<file path="src/rtl/router_pkg.sv">
// Shared types and sizing for the 4x4 router grant controller.
package router_pkg;

    localparam int N_PORTS = 4;
    localparam int ADDR_W  = $clog2(N_PORTS);

    typedef logic [ADDR_W-1:0] port_idx_t;

    typedef enum logic {
        ARB_IDLE = 1'b0,
        ARB_BUSY = 1'b1
    } arb_state_t;

    // Round-robin successor; N_PORTS is a power of 2, so the natural wrap is the modulo.
    function automatic port_idx_t next_idx(input port_idx_t p);
        return p + port_idx_t'(1);
    endfunction

endpackage

</file>
<file path="src/rtl/router_out_arb.sv">
// One output port's arbiter: round-robin pick in IDLE, packet-long hold in BUSY.
module router_out_arb
    import router_pkg::*;
(
    input  logic               clk,
    input  logic               reset,
    input  logic [N_PORTS-1:0] i_cand,      // inputs requesting this output
    input  logic [N_PORTS-1:0] i_req,       // raw requests, used to detect abort by the owner
    input  logic [N_PORTS-1:0] i_eop,       // end-of-packet pulses from all inputs
    output logic               o_busy,
    output port_idx_t          o_sel,
    output logic [N_PORTS-1:0] o_owner_oh
);

    arb_state_t r_state;
    arb_state_t w_state_nxt;
    port_idx_t  r_owner;
    port_idx_t  w_owner_nxt;
    port_idx_t  r_ptr;
    port_idx_t  w_ptr_nxt;
    logic       w_found;
    port_idx_t  w_winner;
    logic       w_release;

    // Round-robin search starting at the priority pointer.
    always_comb begin
        port_idx_t v_idx;
        w_found  = 1'b0;
        w_winner = r_ptr;
        v_idx    = r_ptr;
        for (int k = 0; k < N_PORTS; k++) begin
            v_idx = r_ptr + port_idx_t'(k);
            if (!w_found && i_cand[v_idx]) begin
                w_found  = 1'b1;
                w_winner = v_idx;
            end else begin
                w_found  = w_found;
            end
        end
    end

    // Owner ends its packet with EOP or aborts by dropping its request.
    always_comb begin
        w_release = i_eop[r_owner] || !i_req[r_owner];
    end

    // State, owner and pointer registers.
    always_ff @(posedge clk) begin
        if (reset) begin
            r_state <= ARB_IDLE;
            r_owner <= '0;
            r_ptr   <= '0;
        end else begin
            r_state <= w_state_nxt;
            r_owner <= w_owner_nxt;
            r_ptr   <= w_ptr_nxt;
        end
    end

    // Next-state logic; owner is kept after release so o_sel holds its last value.
    always_comb begin
        w_state_nxt = r_state;
        w_owner_nxt = r_owner;
        w_ptr_nxt   = r_ptr;
        case (r_state)
            ARB_IDLE: begin
                if (w_found) begin
                    w_state_nxt = ARB_BUSY;
                    w_owner_nxt = w_winner;
                end else begin
                    w_state_nxt = ARB_IDLE;
                end
            end
            ARB_BUSY: begin
                if (w_release) begin
                    w_state_nxt = ARB_IDLE;
                    w_ptr_nxt   = next_idx(r_owner);
                end else begin
                    w_state_nxt = ARB_BUSY;
                end
            end
            default: begin
                w_state_nxt = ARB_IDLE;
            end
        endcase
    end

    // Outputs decoded purely from registers.
    always_comb begin
        o_busy     = (r_state == ARB_BUSY);
        o_sel      = r_owner;
        o_owner_oh = {N_PORTS{1'b0}};
        if (r_state == ARB_BUSY) begin
            o_owner_oh[r_owner] = 1'b1;
        end else begin
            o_owner_oh = {N_PORTS{1'b0}};
        end
    end

endmodule

</file>
<file path="src/rtl/router_grant_ctrl.sv">
// Grant controller: one round-robin arbiter per output, grants merged per input.
module router_grant_ctrl
    import router_pkg::*;
(
    input  logic                      clk,
    input  logic                      reset,
    input  logic [N_PORTS-1:0]        i_req,
    input  logic [N_PORTS*ADDR_W-1:0] i_dst_addr,
    input  logic [N_PORTS-1:0]        i_eop,
    output logic [N_PORTS-1:0]        o_gnt,
    output logic [N_PORTS*ADDR_W-1:0] o_sel,
    output logic [N_PORTS-1:0]        o_busy
);

    logic [N_PORTS-1:0] w_cand     [N_PORTS];
    logic [N_PORTS-1:0] w_owner_oh [N_PORTS];

    // Destination decode: candidate vector per output.
    always_comb begin
        for (int j = 0; j < N_PORTS; j++) begin
            for (int i = 0; i < N_PORTS; i++) begin
                w_cand[j][i] = i_req[i] &&
                               (i_dst_addr[i*ADDR_W +: ADDR_W] == port_idx_t'(j));
            end
        end
    end

    for (genvar j = 0; j < N_PORTS; j++) begin : g_arb
        router_out_arb u_arb (
            .clk        (clk),
            .reset      (reset),
            .i_cand     (w_cand[j]),
            .i_req      (i_req),
            .i_eop      (i_eop),
            .o_busy     (o_busy[j]),
            .o_sel      (o_sel[j*ADDR_W +: ADDR_W]),
            .o_owner_oh (w_owner_oh[j])
        );
    end

    // Grant per input: OR of owner one-hots, all sourced from arbiter registers.
    always_comb begin
        o_gnt = {N_PORTS{1'b0}};
        for (int j = 0; j < N_PORTS; j++) begin
            o_gnt = o_gnt | w_owner_oh[j];
        end
    end

endmodule

</file>
<file path="config.mk">
export PLATFORM = asap7
export DESIGN_NAME = router_grant_ctrl
export DESIGN_NICKNAME = d
export VERILOG_FILES = /design/src/rtl/router_pkg.sv /design/src/rtl/router_out_arb.sv /design/src/rtl/router_grant_ctrl.sv
export SDC_FILE = /design/constraint.sdc
export NUM_CORES = 1
export LEC_CHECK = 0
export ABC_CLOCK_PERIOD_IN_PS = 190
export BUFFER_PORTS_ARGS = -buffer_cell BUFx4_ASAP7_75t_R
export CORE_ASPECT_RATIO = 1.5
export CORE_MARGIN = 1
export CORE_UTILIZATION = 40
export CORNER = BC
export CTS_BUF_LIST = BUFx8_ASAP7_75t_R
export DETAILED_ROUTE_END_ITERATION = 10
export GPL_TIMING_DRIVEN = 0
export SLEW_MARGIN = 20
export SYNTH_ARGS = -nofsm -noshare
export SYNTH_HDL_FRONTEND = slang
export SYNTH_SLANG_ARGS = --single-unit
</file>
<file path="constraint.sdc">
# times in ps, capacitances in fF
create_clock -name clk -period 190 [get_ports clk]
set_clock_uncertainty 15 [all_clocks]
set_input_delay 38 -clock clk [delete_from_list [all_inputs] [get_ports clk]]
set_output_delay 38 -clock clk [all_outputs]
set_load 5 [all_outputs]
</file>
Word level (Yosys, flattened, before mapping)
Cells that the tools add are included.

storage, ports and cells
  bits in registers = 20
  logic and storage cells = 235
  output and inout bits = 16
  input bits = 18

cells by class
  eq/ne operators = 12
  add/sub/neg operators = 16
  multiplexer cells = 100
  reductions and logical operators = 64
  order comparisons = 24
  bitwise gates (word level) = 7

operators by type and width
  cell                                                                                 count
  2-bit by 3-bit less-than comparator with 1-bit output, second input constant         20
  1-bit two-way mux                                                                    52
  1-bit binary-select mux with 2-bit select                                            24
  1-bit logical AND                                                                    32
  2-bit two-way mux                                                                    12
  2-bit by 1-bit adder with 2-bit output, second input constant                        8
  2-bit adder, second input constant                                                   8
  2-bit equality test, second input constant                                           8
  1-bit logical NOT                                                                    16
  4-bit two-way mux                                                                    4
  2-bit AND reduction                                                                  8
  4-bit bitwise OR                                                                     3
  1-bit demux with 2-bit select                                                        4
  2-bit by 1-bit equality test with 1-bit output, second input constant                4
  2-bit by 1-bit greater-or-equal comparator with 1-bit output, second input constant  4
  2-bit logical NOT                                                                    4
  1-bit one-hot mux with 2 select lines                                                4
  1-bit logical OR                                                                     4
  1-bit inverter                                                                       4

Depth between registers and ports, before layout
Gate-level depths: netlist (run 1).

  depth in word-level cells = 16
  mapped depth = 7
  mapped depth without buffers = 6

Cells and area by module
From an unflattened synthesis (run 1), not the netlist that was laid out.

unflattened totals
  cell total of the unflattened synthesis = 304
  area, all modules = 31.260 µm²

by module, submodules not included
  module             area an instance (µm²)  cells an instance  times used  seq. area each (µm²)
  router_out_arb     7.232                   69                 4           1.458
  router_grant_ctrl  2.333                   28                 1           0.000

Worst setup path after synthesis (run 1)
No wires, ideal clock.

  path kind = flip-flop to flip-flop
  from = register g_arb[2].u_arb.r_owner[1]
  to = register g_arb[2].u_arb.r_ptr[1]
  stages on the path, launching flop included = 6
  data arrival time = 169.0 ps
  slack = -9.2 ps
  period minus slack after synthesis = 199.2 ps
  required time = 159.8 ps
  library setup time = 15.2 ps
  path buffers = 0
  cell sequence = DFFHQNx1 -> INVx1 -> OA211x2 -> OR3x1 -> NAND2x1 -> OA211x2

on the way
  longest elaborated chain between the ends = 5
  elaborated cells between the ends (all ways) = 8
  those cells by class = 1 x add/sub; 4 x mux; 3 x reduce/logical

ends and longest elaborated chain
  element                                    line                  source
  start, declared                            router_out_arb.sv:17  port_idx_t r_owner;
  start signal, assigned                     router_out_arb.sv:55  r_owner <= w_owner_nxt;
  1-bit binary-select mux with 2-bit select  router_out_arb.sv:44  w_release = i_eop[r_owner] || !i_req[r_owner];
  1-bit two-way mux (not written as such)    router_out_arb.sv:44
  1-bit logical NOT                          router_out_arb.sv:44
  1-bit logical OR                           router_out_arb.sv:44
  2-bit AND reduction (no source line)       n/a
  end signal, assigned                       router_out_arb.sv:56  r_ptr <= w_ptr_nxt;
  end, declared                              router_out_arb.sv:19  port_idx_t r_ptr;

Parallel ways exist; a longest one is shown, timed or not. The select of a mux whose other input is x is not followed.
A chain may end at the register's enable or synchronous reset.

Worst setup path in the final report (run 1)
  from = register g_arb[3].u_arb.r_owner[0]
  to = output port o_gnt[0]

on the way
  longest elaborated chain between the ends = 6
  elaborated cells between the ends (all ways) = 7
  those cells by class = 2 x order compare; 3 x mux; 1 x bitwise; 1 x reduce/logical

ends and longest elaborated chain
  element                                                                                                                                                             line                     source
  start, declared                                                                                                                                                     router_out_arb.sv:17
  start signal, assigned                                                                                                                                              router_out_arb.sv:55
  2-bit by 3-bit less-than comparator with 1-bit output (not written as such) / 2-bit by 1-bit greater-or-equal comparator with 1-bit output (equally long branches)  router_out_arb.sv:94     o_owner_oh[r_owner] = 1'b1;
  1-bit logical AND (not written as such)                                                                                                                             router_out_arb.sv:94
  1-bit two-way mux (not written as such)                                                                                                                             router_out_arb.sv:94
  1-bit demux with 2-bit select (*)                                                                                                                                   router_out_arb.sv:94
  4-bit two-way mux (*)                                                                                                                                               router_out_arb.sv:93     if (r_state == ARB_BUSY) begin
  4-bit bitwise OR (*)                                                                                                                                                router_grant_ctrl.sv:45  o_gnt = o_gnt | w_owner_oh[j];
  end, declared                                                                                                                                                       router_grant_ctrl.sv:10  output logic [N_PORTS-1:0] o_gnt,

Every way passes the cells marked *; elsewhere a longest branch is shown, timed or not.

==> run_results.csv, run 1 <==
group,metric,value,unit
status,outcome,"finished, violations left",
status,violations,"negative setup slack",
power_and_ir_drop,p_int,463,uW
floorplanning,die-width,8.82,um
cts,clock-root-buffer,"BUFx8",
synth,ys_async_sr_fraction,0,%
global_routing,grt_pass1_wl,1130,um
floorplanning,core,67.4,um^2
floorplanning,die_area,108,um^2
synth,yosys_warnings,1,
routing,first_pass_iters,3,
cts,tritoncts,"done",
timing,period_share,109,%
power_and_ir_drop,leakage,26.7,nW
power_and_ir_drop,sw_frac_of_total,34.7,%
global_routing,grt_max_degree,12,
finish,syn_to_final_growth,32.8,%
synth,ys.flop_type,"DFFHQNx1",
global_routing,track_usage,8.20,%
timing,maxSlewHeadroom,85.4,%
timing,worstMarginPinSlew,46.7,ps
synth,syn_area,27.9,um^2
worst_hold_path,holdCritPathClass,"in2reg",
worst_setup_path,crit_slowest_cell,"DFFHQNx2",
finish,num_antenna_cells,0,
timing,hold_viol_final,0,
worst_setup_path,start_kind,"register",
timing,rsz0062_at_grt,"true",
worst_setup_path,r2r_start,"g_arb[1].u_arb.o_sel[1]$_SDFFE_PP0P_",
synth,ys_types,33,
routing,viasPerCell,6.68,
routing,ant_nets,0,
cts,clk_pin_slew,11,ps
routing,wl_per_cell,1.87,um
floorplanning,io_pins,34,
global_routing,grt-ovfl-total,0,
worst_setup_path,crit_type,"reg2out",
synth,syn_inst,252,
placed_design,gp_congestion,0.544,
cts,cts_buffer_depth,2,
floorplanning,core.rowCount,37,
worst_setup_path,crit_path_end_kind,"primary output",
timing,min_period,206,ps
synth,ys_seq_area_share,20.9,%
timing,slew_violations,0,
synth,post-synth-top-count-cell,"INVx1",
floorplanning,initial_core_util,41.4,%
cts,clock_latency,35,ps
power_and_ir_drop,p_total,709,uW
finish,drive_gt1_share,53.9,%
floorplanning,die_y,12.2,um
worst_setup_path,cp_cell_sequence,"INVx3, OA33x2, NAND2x1, BUFx6f",
synth,syn_avg_cell_area,0.111,um^2
synth,synthTopCellsByArea,"DFFHQNx1 (21%), OA211x2 (9.2%), NAND2x1 (7.8%)",
routing,drc_errors,0,
worst_hold_path,hold_start,"reset",
placed_design,hpwl,556,um
placed_design,portBuffers,31,
synth,synth.top_cell.area_share,20.9,%
worst_hold_path,whs_path_depth,2,
power_and_ir_drop,vdd_drop_max,4.40,mV
timing,fin_tns_setup,-63.4,ps
power_and_ir_drop,seqPwrFrac,30.2,%
timing,fin_hold_ws,0.292,ps
routing,wirelength,715,um
worst_setup_path,crit_required,137,ps
power_and_ir_drop,clockPowerShare,17.9,%
synth,ys_ff_latch,20,
worst_setup_path,critPathArrivalTime,153,ps
routing,vias,2553,
worst_setup_path,setup.worst_path.start,"g_arb[3].u_arb.o_sel[0]$_SDFFE_PP0P_",
flow_run,drv_cap,0,
timing,setup_viol,6,
timing,finalWorstSetupSlack,-16.3,ps
worst_setup_path,ff2ff_path_depth,7,
power_and_ir_drop,p_per_area,19100,nW/um^2
timing,fmax,4.85,GHz
synth,synth_common_cells,"INVx1 (30), NAND2x1 (25), OA211x2 (22)",
cts,clkSinkCount,20,
finish,fin_nets,327,
cts,cts_buffers,3,
power_and_ir_drop,p_comb_share,51.9,%
global_routing,grt_pass1_vias,2434,
power_and_ir_drop,p_switching,246,uW
cts,htree_num_levels,1,
worst_setup_path,max_stage_delay,50,ps
worst_setup_path,cp_max_fo,5,
finish,fillers,413,
synth,yosys.area.top_type,"DFFHQNx1",
synth,syn_nets,270,
routing,drtIter0Drc,59,
cts,hold_buffers,0,
power by group through the flow:
stage / logic, mW / clock network [mW] / registers [mW]
6_report: 0.368 / 0.127 / 0.214
5_1_grt: 0.382 / 0.131 / 0.215
4_1_cts: 0.342 / 0.127 / 0.213
3_5_place_dp: 0.317 / 0 / 0.217
3_3_place_gp: 0.317 / 0 / 0.217
2_1_floorplan: 0.249 / 0 / 0.213
critical path: cells and delay by family (launching register included):
kind / cells / cell delay (ps)
compound gates: 1 / 30
buf+inv: 2 / 25
simple gates: 1 / 12
flops: 1 / 50
metrics by stage:
stage          std cells  instance area (um^2)  utilization, %  setup slack [ps]
6_report             382                  37.1            55.0             -16.3
5_1_grt              382                  37.1            55.0             -18.3
4_1_cts              369                  35.5            52.6             -15.9
3_5_place_dp         357                  33.7            49.9             -27.3
3_3_place_gp         357                  33.7            49.9             -27.2
2_1_floorplan        252                  28.3               -             -1.98
state kept, by name, indices dropped and copies added, names as in the netlist:
signal,cells
g_arb.u_arb.o_sel,8
g_arb.u_arb.o_busy,4
g_arb.u_arb.r_ptr,8
logic make-up after synthesis:
| logic type | share of synthesized area [%] |
|---|---|
| buf+inv | 11.7 |
| flops | 20.9 |
| simple gates | 31.3 |
| compound gates | 33.2 |
| xor+xnor | 2.93 |
what timing repair did:
action	in CTS	in global routing
pin swaps	6	5
endpoints found under the setup margin	8	22
setup buffers	8	14
gates resized for setup	24	17
hold endpoints to repair	0	0
area by class of cell:
type / count / area [um^2] / area share (%)
multi-input cells: 178 / 18.9 / 51.1
flip-flops and latches: 20 / 5.92 / 16.0
repair buffers: 52 / 5.29 / 14.3
plain buffers: 18 / 2.20 / 5.94
well taps: 74 / 2.16 / 5.82
inverters: 36 / 1.98 / 5.35
clock buffers: 3 / 0.525 / 1.42
clock inverters: 1 / 0.0437 / 0.118
worst paths after layout:
kind                                     endpoint  slack (ps)
max                                      o_gnt[0]         -16
min          g_arb[3].u_arb.o_sel[1]$_SDFFE_PP0P_         0.3
max reg2reg  g_arb[1].u_arb.r_ptr[1]$_SDFFE_PP0P_          -3
min reg2reg  g_arb[0].u_arb.r_ptr[0]$_SDFFE_PP0P_          46
placed cells by master (no fill, tap or decap), types with 2 or more instances in the layout:
cell / instances
BUFx4: 25
OA33x2: 10
AND3x1: 21
AO21x1: 14
AO32x1: 8
AND2x2: 8
BUFx4f: 3
AOI211x1: 2
OR3x2: 4
DFFHQNx1: 14
NOR2x1: 7
BUFx8: 3
INVx4: 2
AO221x1: 2
INVx3: 5
BUFx2: 5
INVx1: 21
INVx2: 8
AND2x4: 3
BUFx3: 22
DFFHQNx2: 6
OA21x2: 13
BUFx6f: 14
OR4x1: 4
AND4x1: 8
XOR2x2: 4
OR2x2: 3
AO22x1: 2
OR3x1: 10
NAND2x1: 25
OA211x2: 22
routing by layer:
| metal | wire length, um | track usage, % |
|---|---|---|
| M2 | 256 | 16.7 |
| M5 | 24 | 1.92 |
| M7 | 0 | 0 |
| M3 | 396 | 18.9 |
| M6 | 0 | 0 |
| M4 | 37 | 1.65 |
(Power assumes the default switching activity.)
==> run 2, diff against run 1 <==
Settings changed: CORE_UTILIZATION 40 to 53, PLACE_DENSITY from default to 0.8.
==> run 2 against run 1 <==
Core utilization up 17 points. The flow still finishes with violations (negative setup slack). Final area down 0.87%. Largest cell class unchanged. Register-to-register slack better by 5 ps. Critical path depth unchanged. Combinational power about the same. Cell count down 2.6%. Clock power about the same. Critical path type unchanged. Non-clock buffer count unchanged. Via count up 3.3%. Sequential power about the same. Setup slack worse by 0.10 ps. Sequential share of layout area up 0.14 points.
==> run_results.csv, run 2 (synthesis gave the netlist of run 1 again) <==
group,metric,value,unit
worst_hold_path,whs_path_depth,3,
routing,vias,2636,
power_and_ir_drop,p_comb_share,52.1,%
floorplanning,core,50.9,um^2
timing,fin_tns_setup,-56.1,ps
routing,drtIter0Drc,64,
timing,finalWorstSetupSlack,-16.4,ps
placed_design,gp_congestion,0.545,
power_and_ir_drop,sw_frac_of_total,34.8,%
power_and_ir_drop,p_total,713,uW
finish,drive_gt1_share,52.9,%
timing,rsz0062_at_grt,"true",
routing,wirelength,700,um
worst_setup_path,crit_path_end_kind,"primary output",
routing,dr_wl_m3,390,um
worst_hold_path,hold_start,"reset",
worst_setup_path,path_depth,4,
power_and_ir_drop,vdd_drop_max,11.8,mV
routing,viasPerCell,7.09,
routing,wl_per_cell,1.88,um
timing,min_period,206,ps
worst_setup_path,crit_required,137,ps
power_and_ir_drop,leakage,26.6,nW
cts,clock-root-buffer,"BUFx8",
timing,slew_violations,0,
floorplanning,die_area,86.3,um^2
floorplanning,core.rowCount,32,
routing,wl_m4,58,um
worst_setup_path,critPathTopFamily,"flip-flops",
worst_setup_path,cp_cell_sequence,"INVx3, OA33x2, NAND2x1, BUFx6f",
cts,cts_buffer_depth,2,
timing,worstMarginPinSlew,46.0,ps
finish,final_cell_mix,"NAND2x1 (25), BUFx4 (24), BUFx3 (23), INVx1 (23), OA211x2 (22)",
cts,htree_num_levels,1,
worst_setup_path,r2r_start,"g_arb[0].u_arb.o_sel[1]$_SDFFE_PP0P_",
flow_run,drv_cap,0,
finish,regArea,5.92,um^2
worst_setup_path,setup.worst_path.start,"g_arb[1].u_arb.o_sel[1]$_SDFFE_PP0P_",
power_and_ir_drop,clockPowerShare,18.1,%
routing,first_pass_iters,4,
finish,layout.cells.non_filler,372,
finish,fin_nets,327,
routing,drc_errors,0,
cts,tritoncts,"done",
global_routing,grt_pass1_wl,1110,um
placed_design,hpwl,524,um
cts,clkSinkCount,20,
routing,ant_nets,0,
timing,hold_viol_final,0,
power_and_ir_drop,p_per_area,19400,nW/um^2
power_and_ir_drop,p_switching,248,uW
timing,maxSlewHeadroom,85.6,%
floorplanning,io_pins,34,
floorplanning,die_y,10.9,um
finish,fillers,294,
placed_design,portBuffers,31,
worst_setup_path,rrSetupSlack,2,ps
worst_setup_path,critPathArrivalTime,153,ps
power_and_ir_drop,p_int,465,uW
routing,highest_layer,"M5",
floorplanning,initial_core_util,54.9,%
floorplanning,die-width,7.92,um
cts,clk_pin_slew,12,ps
finish,syn_to_final_growth,31.7,%
global_routing,grt-ovfl-total,0,
cts,cts_buffers,3,
cts,clock_latency,34,ps
worst_setup_path,start_kind,"register",
finish,final_common_cell,"NAND2x1",
placed_design,preCtsSetupSlack,-25.5,ps
placed_design,place_inst,347,
finish,num_antenna_cells,0,
worst_setup_path,max_stage_delay,50,ps
timing,fmax,4.85,GHz
global_routing,grt_max_degree,12,
routing,wl_m2,230,um
worst_setup_path,cp_num_buf_inv,2,
worst_hold_path,holdCritPathClass,"in2reg",
worst_setup_path,crit_type,"reg2out",
global_routing,grt_pass1_vias,2470,
timing,period_share,109,%
power_and_ir_drop,seqPwrFrac,29.8,%
global_routing,track_usage,9.94,%
worst_setup_path,crit_slowest_cell,"DFFHQNx2",
worst_setup_path,cp_max_fo,5,
worst_setup_path,ff2ff_path_depth,7,
finish,multiInputGateArea,18.9,um^2
timing,setup_viol,4,
status,outcome,"finished, violations left",
status,violations,"negative setup slack",
-- run 2: worst paths after layout --
path	end
setup / recovery	o_gnt[0]
hold / removal	g_arb[3].u_arb.o_sel[1]$_SDFFE_PP0P_
setup reg to reg	g_arb[0].u_arb.r_ptr[0]$_SDFFE_PP0P_
hold reg to reg	g_arb[0].u_arb.r_ptr[0]$_SDFFE_PP0P_
-- run 2: worst min-delay path: stages --
cell	delay, ps
BUFx2	10
BUFx4	17
AOI211x1	6
-- run 2: per-stage QoR --
step / util [%] / instance area, um^2 / hold slack [ps]
2_1_floorplan: - / 28.3 / 18.3
3_3_place_gp: 65.6 / 33.4 / 36.9
3_5_place_dp: 65.6 / 33.4 / 36.7
4_1_cts: 69.9 / 35.6 / 11.2
5_1_grt: 72.2 / 36.7 / 11.4
6_report: 72.2 / 36.7 / 11.1
-- run 2: final cells by class --
cell class / count / share of cell area [%]
well taps: 64 / 5.08
plain buffers: 16 / 5.36
flip-flops and latches: 20 / 16.1
clock inverters: 1 / 0.119
multi-input cells: 178 / 51.3
clock buffers: 3 / 1.43
inverters: 36 / 5.20
repair buffers: 54 / 15.4
-- run 2: repair_timing --
action	4_1_cts	5_1_grt
hold buffers	1	0
gates cloned	0	0
hold endpoints to repair	1	0
setup endpoints to repair	7	15
resized for setup	24	12
pin swaps	4	2
setup buffers	11	11
-- run 2: power groups by stage --
stage                     sequential (mW)  clock, mW  combinational [mW]
after floorplan                     0.213          0               0.249
after global routing                0.214      0.133               0.383
after global placement              0.217          0               0.313
after detailed placement            0.216          0               0.315
after CTS                           0.212      0.127               0.346
final                               0.213      0.129               0.371
-- run 2: routing by layer --
layer	vias up	track usage, %
M1	1034	-
M6	0	0
M4	29	2.21
M5	0	2.43
M7	-	0
M2	1414	20.0
M3	159	22.8
